$ cat config.mk
export PLATFORM = asap7
export DESIGN_NAME = regfile_2r1w_param
export DESIGN_NICKNAME = d
export VERILOG_FILES = /design/src/rtl/regfile_pkg.sv /design/src/rtl/regfile_rd_port.sv /design/src/rtl/regfile_2r1w_param.sv
export SDC_FILE = /design/constraint.sdc
export NUM_CORES = 1
export LEC_CHECK = 0
export BUFFER_PORTS_ARGS = -buffer_cell BUFx2_ASAP7_75t_R
export CAP_MARGIN = 20
export CORE_AREA = 1 1 13.6 15
export CORNER = TC
export CTS_CLUSTER_SIZE = 16
export DETAILED_ROUTE_END_ITERATION = 7
export DIE_AREA = 0 0 14.6 16
export PLACE_DENSITY_LB_ADDON = 0.08
export SYNTH_ARGS = -nofsm -noshare
export SYNTH_HDL_FRONTEND = slang
export SYNTH_SLANG_ARGS = --single-unit
$ cat constraint.sdc
# times in ps, capacitances in fF
create_clock -name clk -period 325 [get_ports clk]
set_clock_uncertainty 10 [all_clocks]
set_input_delay 0 -clock clk [delete_from_list [all_inputs] [get_ports clk]]
set_output_delay 0 -clock clk [all_outputs]
set_load 5 [all_outputs]
$ cat src/rtl/regfile_pkg.sv
`default_nettype none
// ============================================================================
// Module  : regfile_pkg
// Purpose : Shared types and default sizing for the 2R1W register file.
//           rf_state_t encodes the sweep-clear controller.
// Revision: 1.0 - initial release
// ============================================================================
package regfile_pkg;

    localparam int C_DEF_DW    = 8;
    localparam int C_DEF_DEPTH = 8;

    typedef enum logic [0:0] {
        ST_IDLE  = 1'b0,
        ST_CLEAR = 1'b1
    } rf_state_t;

endpackage : regfile_pkg
`default_nettype wire

$ cat src/rtl/regfile_rd_port.sv
`default_nettype none
// ============================================================================
// Module  : regfile_rd_port
// Purpose : One registered read port: entry mux, write-first bypass and
//           output register, for a DEPTH x DW register file.
// Ports   : clk, clr (async, active-high)
//           rsel          read address
//           mem, valid    flattened storage and per-entry valid bits
//           wr_acc, wsel, d   write accepted this edge, its address and data
//           q, v          registered read data and valid bit
// Revision: 1.0 - initial release
// ============================================================================
module regfile_rd_port
    import regfile_pkg::*;
#(
    parameter int DW      = C_DEF_DW,
    parameter int DEPTH   = C_DEF_DEPTH,
    parameter int AW      = $clog2(DEPTH),
    parameter int ZERO_R0 = 0
) (
    input  logic                       clk,
    input  logic                       clr,
    input  logic [AW-1:0]              rsel,
    input  logic [DEPTH-1:0][DW-1:0]   mem,
    input  logic [DEPTH-1:0]           valid,
    input  logic                       wr_acc,
    input  logic [AW-1:0]              wsel,
    input  logic [DW-1:0]              d,
    output logic [DW-1:0]              q,
    output logic                       v
);

    localparam logic [AW:0] C_DEPTH = (AW+1)'(DEPTH);

    logic [DW-1:0] w_q;
    logic          w_v;

    // Priority: out-of-range address, hard-zero entry, bypass, storage.
    always_comb begin
        w_q = '0;
        w_v = 1'b0;
        if ({1'b0, rsel} >= C_DEPTH) begin
            w_q = '0;
            w_v = 1'b0;
        end else if ((ZERO_R0 != 0) && (rsel == '0)) begin
            w_q = '0;
            w_v = 1'b1;
        end else if (wr_acc && (wsel == rsel)) begin
            w_q = d;
            w_v = 1'b1;
        end else begin
            w_q = mem[rsel];
            w_v = valid[rsel];
        end
    end

    always_ff @(posedge clk or posedge clr) begin
        if (clr) begin
            q <= '0;
            v <= 1'b0;
        end else begin
            q <= w_q;
            v <= w_v;
        end
    end

endmodule : regfile_rd_port
`default_nettype wire

$ cat src/rtl/regfile_2r1w_param.sv
`default_nettype none
// ============================================================================
// Module  : regfile_2r1w_param
// Purpose : Parametrised 2-read/1-write register file with per-entry valid
//           bits, optional hard-zero entry 0 and a sequenced sweep-clear.
// Ports   : clk            rising-edge clock
//           clr            asynchronous active-high reset
//           en, wsel, d    write enable, address, data
//           rsel0, rsel1   read addresses
//           init           start sweep-clear (sampled at clk edge)
//           q0, q1, v0, v1 registered read data / valid bits
//           busy           sweep-clear in progress
// Revision: 1.0 - initial release
// ============================================================================
module regfile_2r1w_param
    import regfile_pkg::*;
#(
    parameter int DW      = C_DEF_DW,
    parameter int DEPTH   = C_DEF_DEPTH,
    parameter int AW      = $clog2(DEPTH),
    parameter int ZERO_R0 = 0
) (
    input  logic          clk,
    input  logic          clr,
    input  logic          en,
    input  logic [AW-1:0] wsel,
    input  logic [DW-1:0] d,
    input  logic [AW-1:0] rsel0,
    input  logic [AW-1:0] rsel1,
    input  logic          init,
    output logic [DW-1:0] q0,
    output logic [DW-1:0] q1,
    output logic          v0,
    output logic          v1,
    output logic          busy
);

    localparam logic [AW:0]   C_DEPTH = (AW+1)'(DEPTH);
    localparam logic [AW-1:0] C_LAST  = AW'(DEPTH - 1);

    rf_state_t                r_state;
    rf_state_t                w_state_nxt;
    logic [AW-1:0]            r_ptr;
    logic [AW-1:0]            w_ptr_nxt;
    logic [DEPTH-1:0][DW-1:0] r_mem;
    logic [DEPTH-1:0]         r_valid;
    logic                     w_busy;
    logic                     w_clear;
    logic                     w_wr_acc;

    // Write acceptance: never during a sweep, never out of range, and
    // never to a hard-wired zero entry.
    always_comb begin
        w_wr_acc = en && !w_busy && ({1'b0, wsel} < C_DEPTH)
                   && !((ZERO_R0 != 0) && (wsel == '0));
    end

    // Sweep controller: next state, pointer and outputs.
    always_comb begin
        w_state_nxt = r_state;
        w_ptr_nxt   = r_ptr;
        w_busy      = 1'b0;
        w_clear     = 1'b0;
        case (r_state)
            ST_IDLE: begin
                if (init) begin
                    w_state_nxt = ST_CLEAR;
                    w_ptr_nxt   = '0;
                end
            end
            ST_CLEAR: begin
                w_busy  = 1'b1;
                w_clear = 1'b1;
                if (r_ptr == C_LAST) begin
                    w_state_nxt = ST_IDLE;
                    w_ptr_nxt   = '0;
                end else begin
                    w_ptr_nxt   = r_ptr + 1'b1;
                end
            end
            default: begin
                w_state_nxt = ST_IDLE;
                w_ptr_nxt   = '0;
            end
        endcase
    end

    always_ff @(posedge clk or posedge clr) begin
        if (clr) begin
            r_state <= ST_IDLE;
            r_ptr   <= '0;
        end else begin
            r_state <= w_state_nxt;
            r_ptr   <= w_ptr_nxt;
        end
    end

    // Storage: sweep clear and writes are mutually exclusive because
    // writes are refused while the sweep runs.
    always_ff @(posedge clk or posedge clr) begin
        if (clr) begin
            r_mem   <= '0;
            r_valid <= '0;
        end else if (w_clear) begin
            r_mem[r_ptr]   <= '0;
            r_valid[r_ptr] <= 1'b0;
        end else if (w_wr_acc) begin
            r_mem[wsel]    <= d;
            r_valid[wsel]  <= 1'b1;
        end
    end

    assign busy = w_busy;

    regfile_rd_port #(
        .DW      (DW),
        .DEPTH   (DEPTH),
        .AW      (AW),
        .ZERO_R0 (ZERO_R0)
    ) u_rd0 (
        .clk    (clk),
        .clr    (clr),
        .rsel   (rsel0),
        .mem    (r_mem),
        .valid  (r_valid),
        .wr_acc (w_wr_acc),
        .wsel   (wsel),
        .d      (d),
        .q      (q0),
        .v      (v0)
    );

    regfile_rd_port #(
        .DW      (DW),
        .DEPTH   (DEPTH),
        .AW      (AW),
        .ZERO_R0 (ZERO_R0)
    ) u_rd1 (
        .clk    (clk),
        .clr    (clr),
        .rsel   (rsel1),
        .mem    (r_mem),
        .valid  (r_valid),
        .wr_acc (w_wr_acc),
        .wsel   (wsel),
        .d      (d),
        .q      (q1),
        .v      (v1)
    );

endmodule : regfile_2r1w_param
`default_nettype wire

$ cat asap7_excerpts/config.mk
# Some lines of asap7/config.mk
# A value set with ?= is a default, which the design's own settings replace.
export DONT_USE_CELLS          = *x1p*_ASAP7* *xp*_ASAP7*
export DONT_USE_CELLS          += SDF* ICG*
export IO_PLACER_H             ?= M4
export IO_PLACER_V             ?= M5
export MIN_ROUTING_LAYER       ?= M2
export MIN_CLK_ROUTING_LAYER   ?= M4
export MAX_ROUTING_LAYER       ?= M7
$ cat asap7_excerpts/tech.lef
# Some lines of asap7/lef/asap7_tech_1x_201209.lef
LAYER M2
  TYPE ROUTING ;
  DIRECTION HORIZONTAL ;
  WIDTH 0.018 ;
  PITCH 0.045 0.036 ;
END M2
LAYER M3
  TYPE ROUTING ;
  DIRECTION VERTICAL ;
  PITCH 0.036 ;
  WIDTH 0.018 ;
END M3
LAYER M4
  TYPE ROUTING ;
  DIRECTION HORIZONTAL ;
  PITCH 0.048 ;
  WIDTH 0.024 ;
END M4
LAYER M5
  TYPE ROUTING ;
  DIRECTION VERTICAL ;
  PITCH 0.048 ;
  WIDTH 0.024 ;
END M5
LAYER M6
  TYPE ROUTING ;
  DIRECTION HORIZONTAL ;
  PITCH 0.064 ;
  WIDTH 0.032 ;
END M6
LAYER M7
  TYPE ROUTING ;
  DIRECTION VERTICAL ;
  PITCH 0.064 ;
  WIDTH 0.032 ;
  TYPE ROUTING ;
  DIRECTION VERTICAL ;
END M7
# Some lines of asap7/lef/asap7sc7p5t_28_R_1x_220121a.lef
SITE asap7sc7p5t
  CLASS CORE ;
  SIZE 0.054 BY 0.270 ;
END asap7sc7p5t
$ cat asap7_excerpts/setRC.tcl
# Some lines of asap7/setRC.tcl
# kohm/um and fF/um, for estimates until the routed wires are extracted.
set_layer_rc -layer M2 -resistance 4.62311E-02 -capacitance 1.84542E-01
set_layer_rc -layer M3 -resistance 3.63251E-02 -capacitance 1.53955E-01
set_layer_rc -layer M4 -resistance 2.03083E-02 -capacitance 1.89434E-01
set_layer_rc -layer M5 -resistance 1.93005E-02 -capacitance 1.71593E-01
set_layer_rc -layer M6 -resistance 1.18619E-02 -capacitance 1.76146E-01
set_layer_rc -layer M7 -resistance 1.25311E-02 -capacitance 1.47030E-01
set_wire_rc -signal -resistance 3.23151E-02 -capacitance 1.73323E-01
set_wire_rc -clock -resistance 5.13971E-02 -capacitance 1.44549E-01
$ cat asap7_excerpts/cells.lib
/* Excerpt of the cell library that the flow read, with its values unchanged. Cells: for some kinds
   of gate, the type with the most instances after synthesis of run 1. Some cells of the worst setup
   path after synthesis of run 1 are included. Some of that path's arcs have their delay table, with
   only the index points near the path's slews and loads. Of an arc's conditions, only those that
   set its delay on the path are kept. All files have the units and conditions of the first. Other
   cells, attributes and tables are omitted. */
/* asap7/lib/NLDM/asap7sc7p5t_INVBUF_RVT_TT_nldm_220122.lib.gz */
library (asap7sc7p5t_INVBUF_RVT_TT_nldm_211120) {
  delay_model : table_lookup;
  capacitive_load_unit (1,ff);
  leakage_power_unit : "1pW";
  time_unit : "1ps";
  voltage_unit : "1V";
  nom_temperature : 25;
  nom_voltage : 0.7;
  operating_conditions (PVT_0P7V_25C) {
    process : 1;
    temperature : 25;
    voltage : 0.7;
  }
  lu_table_template (delay_template_7x7_x1) {
    variable_1 : input_net_transition;
    variable_2 : total_output_net_capacitance;
  }
  cell (BUFx6f_ASAP7_75t_R) {
    area : 0.1458;
    pin (Y) {
      direction : output;
      function : "A";
      max_capacitance : 184.32;
      timing () {
        related_pin : "A";
        timing_sense : positive_unate;
        timing_type : combinational;
        cell_rise (delay_template_7x7_x1) {
          index_1 ("20, 40");
          index_2 ("5.76, 11.52, 23.04");
          values ( \
            "22.1322, 26.3731, 34.3126", \
            "27.1907, 31.4782, 39.4574" \
          );
        }
        cell_fall (delay_template_7x7_x1) {
          index_1 ("5, 10, 20, 40");
          index_2 ("5.76, 11.52");
          values ( \
            "18.1043, 21.8641", \
            "19.9362, 23.7036", \
            "23.4789, 27.2467", \
            "29.6023, 33.501" \
          );
        }
      }
    }
    pin (A) {
      direction : input;
      capacitance : 1.20287;
      rise_capacitance : 1.20169;
      fall_capacitance : 1.20287;
    }
  }
  cell (INVx1_ASAP7_75t_R) {
    area : 0.04374;
    leakage_power () {
      value : 51.1588;
    }
    pin (Y) {
      direction : output;
      function : "!A";
      max_capacitance : 46.08;
    }
    pin (A) {
      direction : input;
      capacitance : 0.619928;
      rise_capacitance : 0.619928;
      fall_capacitance : 0.619647;
    }
  }
  cell (INVx5_ASAP7_75t_R) {
    area : 0.10206;
    pin (Y) {
      direction : output;
      function : "!A";
      max_capacitance : 184.32;
      timing () {
        related_pin : "A";
        timing_sense : negative_unate;
        timing_type : combinational;
        cell_fall (delay_template_7x7_x1) {
          index_1 ("10, 20");
          index_2 ("2.88, 5.76, 11.52");
          values ( \
            "6.9175, 9.04748, 12.8291", \
            "8.99907, 11.9048, 16.3926" \
          );
        }
      }
    }
    pin (A) {
      direction : input;
      capacitance : 2.90749;
      rise_capacitance : 2.90695;
      fall_capacitance : 2.90749;
    }
  }
}
/* asap7/lib/NLDM/asap7sc7p5t_OA_RVT_TT_nldm_211120.lib.gz */
library (asap7sc7p5t_OA_RVT_TT_nldm_211120) {
  lu_table_template (delay_template_7x7_x1) {
    variable_1 : input_net_transition;
    variable_2 : total_output_net_capacitance;
  }
  cell (OA211x2_ASAP7_75t_R) {
    area : 0.11664;
    leakage_power () {
      value : 158.446;
    }
    pin (Y) {
      direction : output;
      function : "(A1 * B * C) + (A2 * B * C)";
      max_capacitance : 92.16;
    }
    pin (A1) {
      direction : input;
      capacitance : 0.488092;
      rise_capacitance : 0.483123;
      fall_capacitance : 0.488092;
    }
    pin (A2) {
      direction : input;
      capacitance : 0.516908;
      rise_capacitance : 0.516651;
      fall_capacitance : 0.516908;
    }
    pin (B) {
      direction : input;
      capacitance : 0.393812;
      rise_capacitance : 0.393812;
      fall_capacitance : 0.387549;
    }
    pin (C) {
      direction : input;
      capacitance : 0.404454;
      rise_capacitance : 0.404454;
      fall_capacitance : 0.395856;
    }
  }
  cell (OA21x2_ASAP7_75t_R) {
    area : 0.10206;
    pin (Y) {
      direction : output;
      function : "(A1 * B) + (A2 * B)";
      max_capacitance : 92.16;
      timing () {
        related_pin : "B";
        timing_sense : positive_unate;
        timing_type : combinational;
        when : "(A1 * !A2)";
        cell_rise (delay_template_7x7_x1) {
          index_1 ("5, 10, 20, 40");
          index_2 ("1.44, 2.88, 5.76");
          values ( \
            "21.7928, 25.4705, 31.8497", \
            "22.9436, 26.6196, 33.0126", \
            "25.2324, 28.9025, 35.2839", \
            "29.2952, 33.0099, 39.4472" \
          );
        }
      }
    }
    pin (A1) {
      direction : input;
      capacitance : 0.554684;
      rise_capacitance : 0.547145;
      fall_capacitance : 0.554684;
    }
    pin (A2) {
      direction : input;
      capacitance : 0.584891;
      rise_capacitance : 0.583924;
      fall_capacitance : 0.584891;
    }
    pin (B) {
      direction : input;
      capacitance : 0.572654;
      rise_capacitance : 0.572654;
      fall_capacitance : 0.565111;
    }
  }
}
/* asap7/lib/NLDM/asap7sc7p5t_SEQ_RVT_TT_nldm_220123.lib */
library (asap7sc7p5t_SEQ_RVT_TT_nldm_220123) {
  lu_table_template (delay_template_7x7) {
    variable_1 : input_net_transition;
    variable_2 : total_output_net_capacitance;
  }
  cell (DFFASRHQNx1_ASAP7_75t_R) {
    area : 0.37908;
    leakage_power () {
      value : 288.555;
    }
    pin (QN) {
      direction : output;
      function : "IQN";
      max_capacitance : 46.08;
      timing () {
        related_pin : "CLK";
        timing_sense : non_unate;
        timing_type : rising_edge;
        cell_rise (delay_template_7x7) {
          index_1 ("5, 10");
          index_2 ("0.72, 1.44");
          values ( \
            "51.286, 56.4726", \
            "53.0107, 58.1956" \
          );
        }
      }
    }
    pin (CLK) {
      direction : input;
      capacitance : 0.462899;
      rise_capacitance : 0.462899;
      fall_capacitance : 0.461096;
    }
    pin (D) {
      direction : input;
      capacitance : 0.561679;
      rise_capacitance : 0.561679;
      fall_capacitance : 0.558755;
    }
    pin (RESETN) {
      direction : input;
      capacitance : 0.73979;
      rise_capacitance : 0.73979;
      fall_capacitance : 0.737324;
    }
    pin (SETN) {
      direction : input;
      capacitance : 1.07945;
      rise_capacitance : 1.07724;
      fall_capacitance : 1.07945;
    }
    ff (IQN,IQNN) {
      clear : "!SETN";
      clocked_on : "CLK";
      next_state : "!D";
      preset : "!RESETN";
    }
  }
}
/* asap7/lib/NLDM/asap7sc7p5t_SIMPLE_RVT_TT_nldm_211120.lib.gz */
library (asap7sc7p5t_SIMPLE_RVT_TT_nldm_211120) {
  lu_table_template (delay_template_7x7_x1) {
    variable_1 : input_net_transition;
    variable_2 : total_output_net_capacitance;
  }
  cell (NAND2x1_ASAP7_75t_R) {
    area : 0.08748;
    leakage_power () {
      value : 91.2355;
    }
    pin (Y) {
      direction : output;
      function : "(!A) + (!B)";
      max_capacitance : 46.08;
    }
    pin (A) {
      direction : input;
      capacitance : 0.990183;
      rise_capacitance : 0.990183;
      fall_capacitance : 0.953971;
    }
    pin (B) {
      direction : input;
      capacitance : 0.990331;
      rise_capacitance : 0.988843;
      fall_capacitance : 0.990331;
    }
  }
  cell (OR3x1_ASAP7_75t_R) {
    area : 0.08748;
    leakage_power () {
      value : 98.7865;
    }
    pin (Y) {
      direction : output;
      function : "(A) + (B) + (C)";
      max_capacitance : 46.08;
    }
    pin (A) {
      direction : input;
      capacitance : 0.591509;
      rise_capacitance : 0.591509;
      fall_capacitance : 0.589412;
    }
    pin (B) {
      direction : input;
      capacitance : 0.553062;
      rise_capacitance : 0.541743;
      fall_capacitance : 0.553062;
    }
    pin (C) {
      direction : input;
      capacitance : 0.553348;
      rise_capacitance : 0.540973;
      fall_capacitance : 0.553348;
    }
  }
  cell (OR5x1_ASAP7_75t_R) {
    area : 0.11664;
    pin (Y) {
      direction : output;
      function : "(A) + (B) + (C) + (D) + (E)";
      max_capacitance : 46.08;
      timing () {
        related_pin : "A";
        timing_sense : positive_unate;
        timing_type : combinational;
        cell_fall (delay_template_7x7_x1) {
          index_1 ("10, 20");
          index_2 ("0.72, 1.44");
          values ( \
            "37.5952, 42.1319", \
            "39.6662, 44.2094" \
          );
        }
      }
    }
    pin (A) {
      direction : input;
      capacitance : 0.516661;
      rise_capacitance : 0.516661;
      fall_capacitance : 0.515297;
    }
    pin (B) {
      direction : input;
      capacitance : 0.469667;
      rise_capacitance : 0.458156;
      fall_capacitance : 0.469667;
    }
    pin (C) {
      direction : input;
      capacitance : 0.468006;
      rise_capacitance : 0.456165;
      fall_capacitance : 0.468006;
    }
    pin (D) {
      direction : input;
      capacitance : 0.468636;
      rise_capacitance : 0.457041;
      fall_capacitance : 0.468636;
    }
    pin (E) {
      direction : input;
      capacitance : 0.505944;
      rise_capacitance : 0.493509;
      fall_capacitance : 0.505944;
    }
  }
}
The excerpt's cells in the synthesized netlist of run 1
Instances and area
  DFFASRHQNx1: count 94, area of all instances 35.634 um^2
  INVx1: count 74, area of all instances 3.237 um^2
  OA211x2: count 72, area of all instances 8.398 um^2
  NAND2x1: count 72, area of all instances 6.299 um^2
  OA21x2: count 48, area of all instances 4.899 um^2
  OR3x1: count 38, area of all instances 3.324 um^2
  BUFx6f: count 11, area of all instances 1.604 um^2
  OR5x1: count 2, area of all instances 0.233 um^2
  INVx5: count 1, area of all instances 0.102 um^2
  other types (24): count 212, area of all instances 24.290 um^2
  total: count 624, area of all instances 88.019 um^2

Slew, load and delay along the worst setup path after synthesis of run 1
OpenSTA, ideal clock, no wires.
Launch
  path kind: reg2reg
  launch clock arrival: 0.0 ps
Arc by arc
  DFFASRHQNx1: arc CLK -> QN, edges rise -> rise, input slew 0.0 ps, output load 1.20 fF, arc delay 53.0 ps
  BUFx6f: arc A -> Y, edges rise -> rise, input slew 23.9 ps, output load 7.99 fF, arc delay 24.8 ps
  INVx5: arc A -> Y, edges rise -> fall, input slew 16.3 ps, output load 10.04 fF, arc delay 14.0 ps
  OR5x1: arc A -> Y, edges fall -> fall, input slew 17.2 ps, output load 1.20 fF, arc delay 42.1 ps
  BUFx6f: arc A -> Y, edges fall -> fall, input slew 19.8 ps, output load 11.10 fF, arc delay 26.9 ps
  BUFx12f: arc A -> Y, edges fall -> fall, input slew 17.4 ps, output load 7.18 fF, arc delay 21.3 ps
  OAI21x1: arc B -> Y, edges fall -> rise, input slew 9.6 ps, output load 0.57 fF, arc delay 7.1 ps
  OA21x2: arc B -> Y, edges rise -> rise, input slew 18.3 ps, output load 0.56 fF, arc delay 22.6 ps
End of the path
  data arrival time: 211.8 ps
  data required time: 296.2 ps
  slack: 84.4 ps

==> summary.txt, run 1 <==
Power
  – PwrDens: 14000 nW/µm²
  – Lkg Pwr: 71.3 nW
  – Max VDD drop: 0.00327 V

Detailed routing
  – Antenna-violating nets left: 0
  – DR iter-0 viols: 221
  – Vias: 6419
  – Detailed Route WL: 2.02 mm
  – DRC violation count after routing: 0
  – Wire length per cell: 2.30 µm
  – First-pass DRT Iterations: 4
  – Vias per inst: 7.32

Logic synthesis
  – Post-synth cell types: 33
  – Dominant cells by area after synthesis: DFFASRHQNx1, OA211x2, NAND2x1
  – Synth top area share: 0.405
  – Yosys top cell by area: DFFASRHQNx1
  – Async set or reset register ratio after synthesis: 1.00
  – Synth Instances: 624
  – Prevailing post-synth register cell: DFFASRHQNx1
  – Syn Area/Cell: 0.141 µm²
  – Seq/Total Area, Yosys: 0.405
  – Yosys warning count: 1
  – Syn Std Cell Area: 88.0 µm²
  – Synth Register Bits: 94

Worst setup path
  – Crit-path cells: BUFx3 > AND3x1 > NAND3x1 > AO31x2 > BUFx2
  – CP Capture Type: flop
  – Reg2reg path depth: 5
  – CP Max Fanout: 8
  – Kind of critical path: flop to flop
  – CP Data Arrival Time: 347 ps
  – FF-to-FF setup slack: 17 ps
  – Critical path's slowest cell: DFFASRHQNx1
  – CP peak stage delay: 103 ps
  – R2R Path End: u_rd1.q[5]
  – Worst setup SP type: flop
  – Crit path required time: 365 ps
  – Worst R2R Start: r_state

Global route
  – Largest net degree at the start of global routing: 73
  – M4 Usage GRT: 0.0165
  – M3 Usage GRT: 0.207
  – GRT Resource Usage Total: 0.106
  – First-pass GRT wire length: 3.09 mm
  – M2 usage: 0.269
  – Gr busiest metal: M2
  – Vias in the first global route: 5592
  – Grt total ovfl: 0

STA
  – Final hold violations: 0
  – Max-slew violation total from the final report: 0
  – Post-route clock period utilization: 0.947
  – Setup TNS: 0 ps
  – Worst-margin pin slew: 229 ps
  – RSZ-0062 raised after global routing: no
  – Post-layout minimum cycle time: 308 ps
  – Hold slack: 7.69 ps
  – Max Clock Freq: 3250 MHz
  – Setup violators final: 0
  – Relative slew margins: 0.285

Floorplan
  – Initial Util: 0.510
  – Die area: 234 µm²
  – Core area: 173 µm²
  – Num rows: 51
  – Die Wd: 14.6 µm
  – Die height: 16 µm
  – Io pins: 40

Clocking
  – Clk pin slew, worst setup/hold paths: 28 ps
  – H-Tree Depth: 3
  – Clk Latency, worst-skew pair: 67 ps
  – CTS Sinks: 94
  – Post-CTS Setup Inserts: 0
  – CTS Buf Count: 9
  – CTS root buffer: BUFx4
  – Clock Tree Buf Depth: 2
  – CTS tree: done

Cells and area
  – Most frequent cells in the layout: DFFASRHQNx1, TIEHIx1, BUFx2, INVx1
  – P&R area growth vs syn: 11.8%
  – # diodes: 0
  – Share of layout cells above drive strength 1: 0.364
  – Non-Filler Instances: 877
  – Fin nets: 791

Worst hold path
  – Worst Hold Class: primary input to flop
  – Hold path endpoint: r_state
  – Hold path cells: 7
  – Hold path startpoint: init

Place
  – I/O Buffers: 39
  – Post-Place Cells: 811
  – DPL Wire Length: 1.37 mm
  – GPL Wtd Cong: 0.557

Run
  – MaxCap Viol Count: 0

Run status
  – Status: finished clean
[worst max-delay path by stage]
stage / start / endpoint
floorplan: clr / r_mem[0]
global placement: r_state / u_rd0.q[1]
detailed placement: r_state / u_rd0.q[1]
CTS: r_state / u_rd1.q[5]
global route: r_state / u_rd1.q[5]
finish: r_state / u_rd1.q[5]
[per-stage QoR]
| step | total power, mW | cell area (µm²) | util | setup slack, ps |
|---|---|---|---|---|
| 6_report | 1.38 | 98.4 | 0.571 | 17.2 |
| 5_1_grt | 1.42 | 98.4 | 0.571 | 10.1 |
| 4_1_cts | 1.37 | 98.4 | 0.570 | 20.3 |
| 3_5_place_dp | 1.15 | 93.0 | 0.539 | 38.6 |
| 3_3_place_gp | 1.14 | 93.0 | 0.539 | 46.1 |
| 2_1_floorplan | 1.09 | 92.1 | - | 66.6 |
[logic make-up (layout without fill, tap and decap cells)]
family,count (synthesis),after routing,synth area share
compound gates,214,214,0.289
simple gates,171,171,0.180
buf+inv,136,194,0.110
flops,94,94,0.405
xor+xnor,8,8,0.0152
other cells,1,94,0.000497
[report_power, final]
part	internal, mW	switching (mW)	total, mW
combinational	0.299	0.292	0.591
clock	0.0944	0.114	0.209
sequential	0.448	0.131	0.579
total	0.842	0.537	1.38
[metal layers]
layer	part of all wire	routed length (µm)
M5	0.018	37
M2	0.41	822
M3	0.49	980
M7	0	0
M6	0	0
M4	0.087	175
[registers in the layout (all words and copies together), names as in the netlist]
signal and cells:
u_rd1.q 8, u_rd1.v 1, r_state 1, r_ptr 3
r_mem 64, u_rd0.q 8, r_valid 8, u_rd0.v 1
[cells in the mapped netlist, types with 8 or more instances]
master,count
BUFx6f,11
OR3x1,38
DFFASRHQNx1,94
AND3x1,25
OA211x2,72
BUFx3,10
BUFx2,25
AND2x2,17
AO31x2,16
BUFx4f,8
AO21x1,23
INVx1,74
OA21x2,48
OAI21x1,53
NAND2x1,72
[repair_timing]
action,4_1_cts,5_1_grt
hold buffers,49,1
endpoints found under the setup margin,0,0
endpoints found under the hold margin,136,2
resized for setup,0,0
[worst max-delay path, delay by kind of cell, from the launching register on]
kind	cells	cell delay (ps)
AO/OA/AOI/OAI	1	37
AND/OR/NAND/NOR	2	75
buffers and inverters	2	62
flip-flops	1	103
[cell type report]
class / count / area (µm²)
Multi-Input combinational cell: 393 / 42.6
Inverter: 77 / 3.50
Clock buffer: 14 / 1.65
Timing Repair Buffer: 101 / 7.77
Tie cell: 94 / 4.11
Fill cell: 946 / 74.1
Sequential cell: 94 / 35.6
Tap cell: 102 / 2.97
Clock inverter: 2 / 0.146
(Power assumes the default switching activity.)
==> run 2, diff against run 1 <==
--- a/config.mk
+++ b/config.mk
@@ -9,6 +9,7 @@
 export CAP_MARGIN = 20
 export CORE_AREA = 1 1 13.6 15
 export CORNER = TC
+export CTS_BUF_LIST = BUFx16f_ASAP7_75t_R
 export CTS_CLUSTER_SIZE = 16
 export DETAILED_ROUTE_END_ITERATION = 7
 export DIE_AREA = 0 0 14.6 16
==> summary.txt, run 2 (synthesized netlist as in run 1, its figures left out) <==
Place
  – I/O Buffers: 39
  – Placed Area: 93.0 µm²
  – DPL Wire Length: 1.37 mm
  – Post-Place Worst Slack: 38.6 ps
  – GPL Wtd Cong: 0.557

Global route
  – Largest net degree at the start of global routing: 73
  – First-pass GRT wire length: 3.05 mm
  – Grt total ovfl: 0
  – Vias in the first global route: 5437
  – GRT Resource Usage Total: 0.105

Power
  – Sw power: 0.554 mW
  – Register share of total power: 0.393
  – Clock Power Share: 0.224
  – Power Internal: 0.932 mW
  – PwrDens: 15300 nW/µm²
  – Comb power frac: 0.384
  – Max VDD drop: 0.00434 V
  – Lkg Pwr: 71.2 nW
  – Power, Total: 1.49 mW
  – Sw Ratio: 0.373

Floorplan
  – Core area: 173 µm²
  – Io pins: 40
  – Die Wd: 14.6 µm
  – Die height: 16 µm
  – Initial Util: 0.510
  – Num rows: 51
  – Die area: 234 µm²

Clocking
  – Hold Buf Count CTS: 15
  – Clk Latency, worst-skew pair: 49 ps
  – CTS root buffer: BUFx16f
  – H-Tree Depth: 3
  – Clk pin slew, worst setup/hold paths: 13 ps
  – CTS tree: done
  – CTS Sinks: 94
  – CTS Buf Count: 9
  – Post_cts resized: 0
  – Clock Tree Buf Depth: 2
  – Post-CTS Setup Inserts: 0

Cells and area
  – Most frequent cells in the layout: DFFASRHQNx1, TIEHIx1, INVx1, NAND2x1, OA211x2
  – Max reg flops: 64
  – P&R area growth vs syn: 10.6%
  – Finished Cell Area: 97.4 µm²
  – Share of layout cells above drive strength 1: 0.331
  – # diodes: 0
  – Biggest register: r_mem
  – Fin nets: 756

STA
  – Hold slack: -3.90 ps
  – RSZ-0062 raised after global routing: no
  – Max Clock Freq: 3410 MHz
  – Final hold violations: 3
  – Relative slew margins: 0.308
  – Worst-margin pin slew: 221 ps
  – Setup TNS: 0 ps
  – Post-route clock period utilization: 0.902
  – Post-layout minimum cycle time: 293 ps
  – Final setup margin: 32.0 ps
  – Max-slew violation total from the final report: 0
  – Setup violators final: 0

Detailed routing
  – Vias: 6285
  – Antenna-violating nets left: 0
  – Vias per inst: 7.46
  – Wire length per cell: 2.38 µm
  – Detailed Route WL: 2.00 mm
  – First-pass DRT Iterations: 4
  – DRC violation count after routing: 0
  – DR iter-0 viols: 210

Worst setup path
  – CP peak stage delay: 98 ps
  – Critical path's slowest cell: DFFASRHQNx1
  – Kind of critical path: flop to flop
  – Crit path required time: 343 ps
  – CP Capture Type: flop
  – Worst setup SP type: flop
  – CP Data Arrival Time: 311 ps
  – CP Max Fanout: 8
  – Crit-path cells: BUFx3 > AND3x1 > NAND3x1 > AO31x2

Run
  – MaxCap Viol Count: 0

Run status
  – Status: finished, violations left
  – Failing checks: negative hold slack

Worst hold path
  – Worst Hold Class: primary input to async pin
## run 2: changes by cell type in the layout (fill, tap and decap cells not counted)
cell     change
BUFx16f      +9
INVx2        +3
BUFx4        -9
BUFx2       -37
BUFx10       -2
INVx1        +2
BUFx8        -1
## run 2: final timing paths
check	from	to	slack, ps	cells after the start
max	r_state	u_rd0.q[1]	32	4
min	clr	r_mem[42]	-4	4
max reg2reg	r_state	u_rd0.q[1]	32	4
min reg2reg	r_valid[0]	r_valid[0]	47	1
max in group asynchronous	clr	r_mem[29]	166	5
min in group clk	d[0]	r_mem[8]	0.7	3
## run 2: cell type report
class | instances | area, µm²
tie | 94 | 4.11
timing repair buffer | 66 | 5.22
clock buffer | 9 | 2.89
sequential | 94 | 35.6
inverter | 77 | 3.50
tap | 102 | 2.97
clock inverter | 7 | 0.408
multi-input combinational | 393 | 42.6
fill | 935 | 75.1
## run 2: per-layer routing
metal | track usage | up-vias | wire (µm)
M5 | 0.0230 | 0 | 32
M1 | - | 2259 | -
M7 | 0 | - | 0
M3 | 0.205 | 419 | 980
M6 | 0 | 0 | 0
M2 | 0.268 | 3577 | 804
M4 | 0.0169 | 30 | 184
## run 2: per-stage QoR
stage,util,instances
global placement,0.539,811
floorplan,-,717
CTS,0.564,842
detailed placement,0.539,811
global route,0.564,842
finish,0.564,842
## run 2: power groups by stage
stage,Combinational [mW],Clock (mW),Sequential (mW)
2_1_floorplan,0.529,0,0.556
3_3_place_gp,0.555,0,0.585
3_5_place_dp,0.562,0,0.588
4_1_cts,0.566,0.334,0.583
5_1_grt,0.595,0.344,0.591
6_report,0.570,0.332,0.583
## run 2: critical path: cells and delay by family (launching register included)
family	cells	cell delay [ps]
buf+inv	1	45
flops	1	98
compound gates	1	38
simple gates	2	77
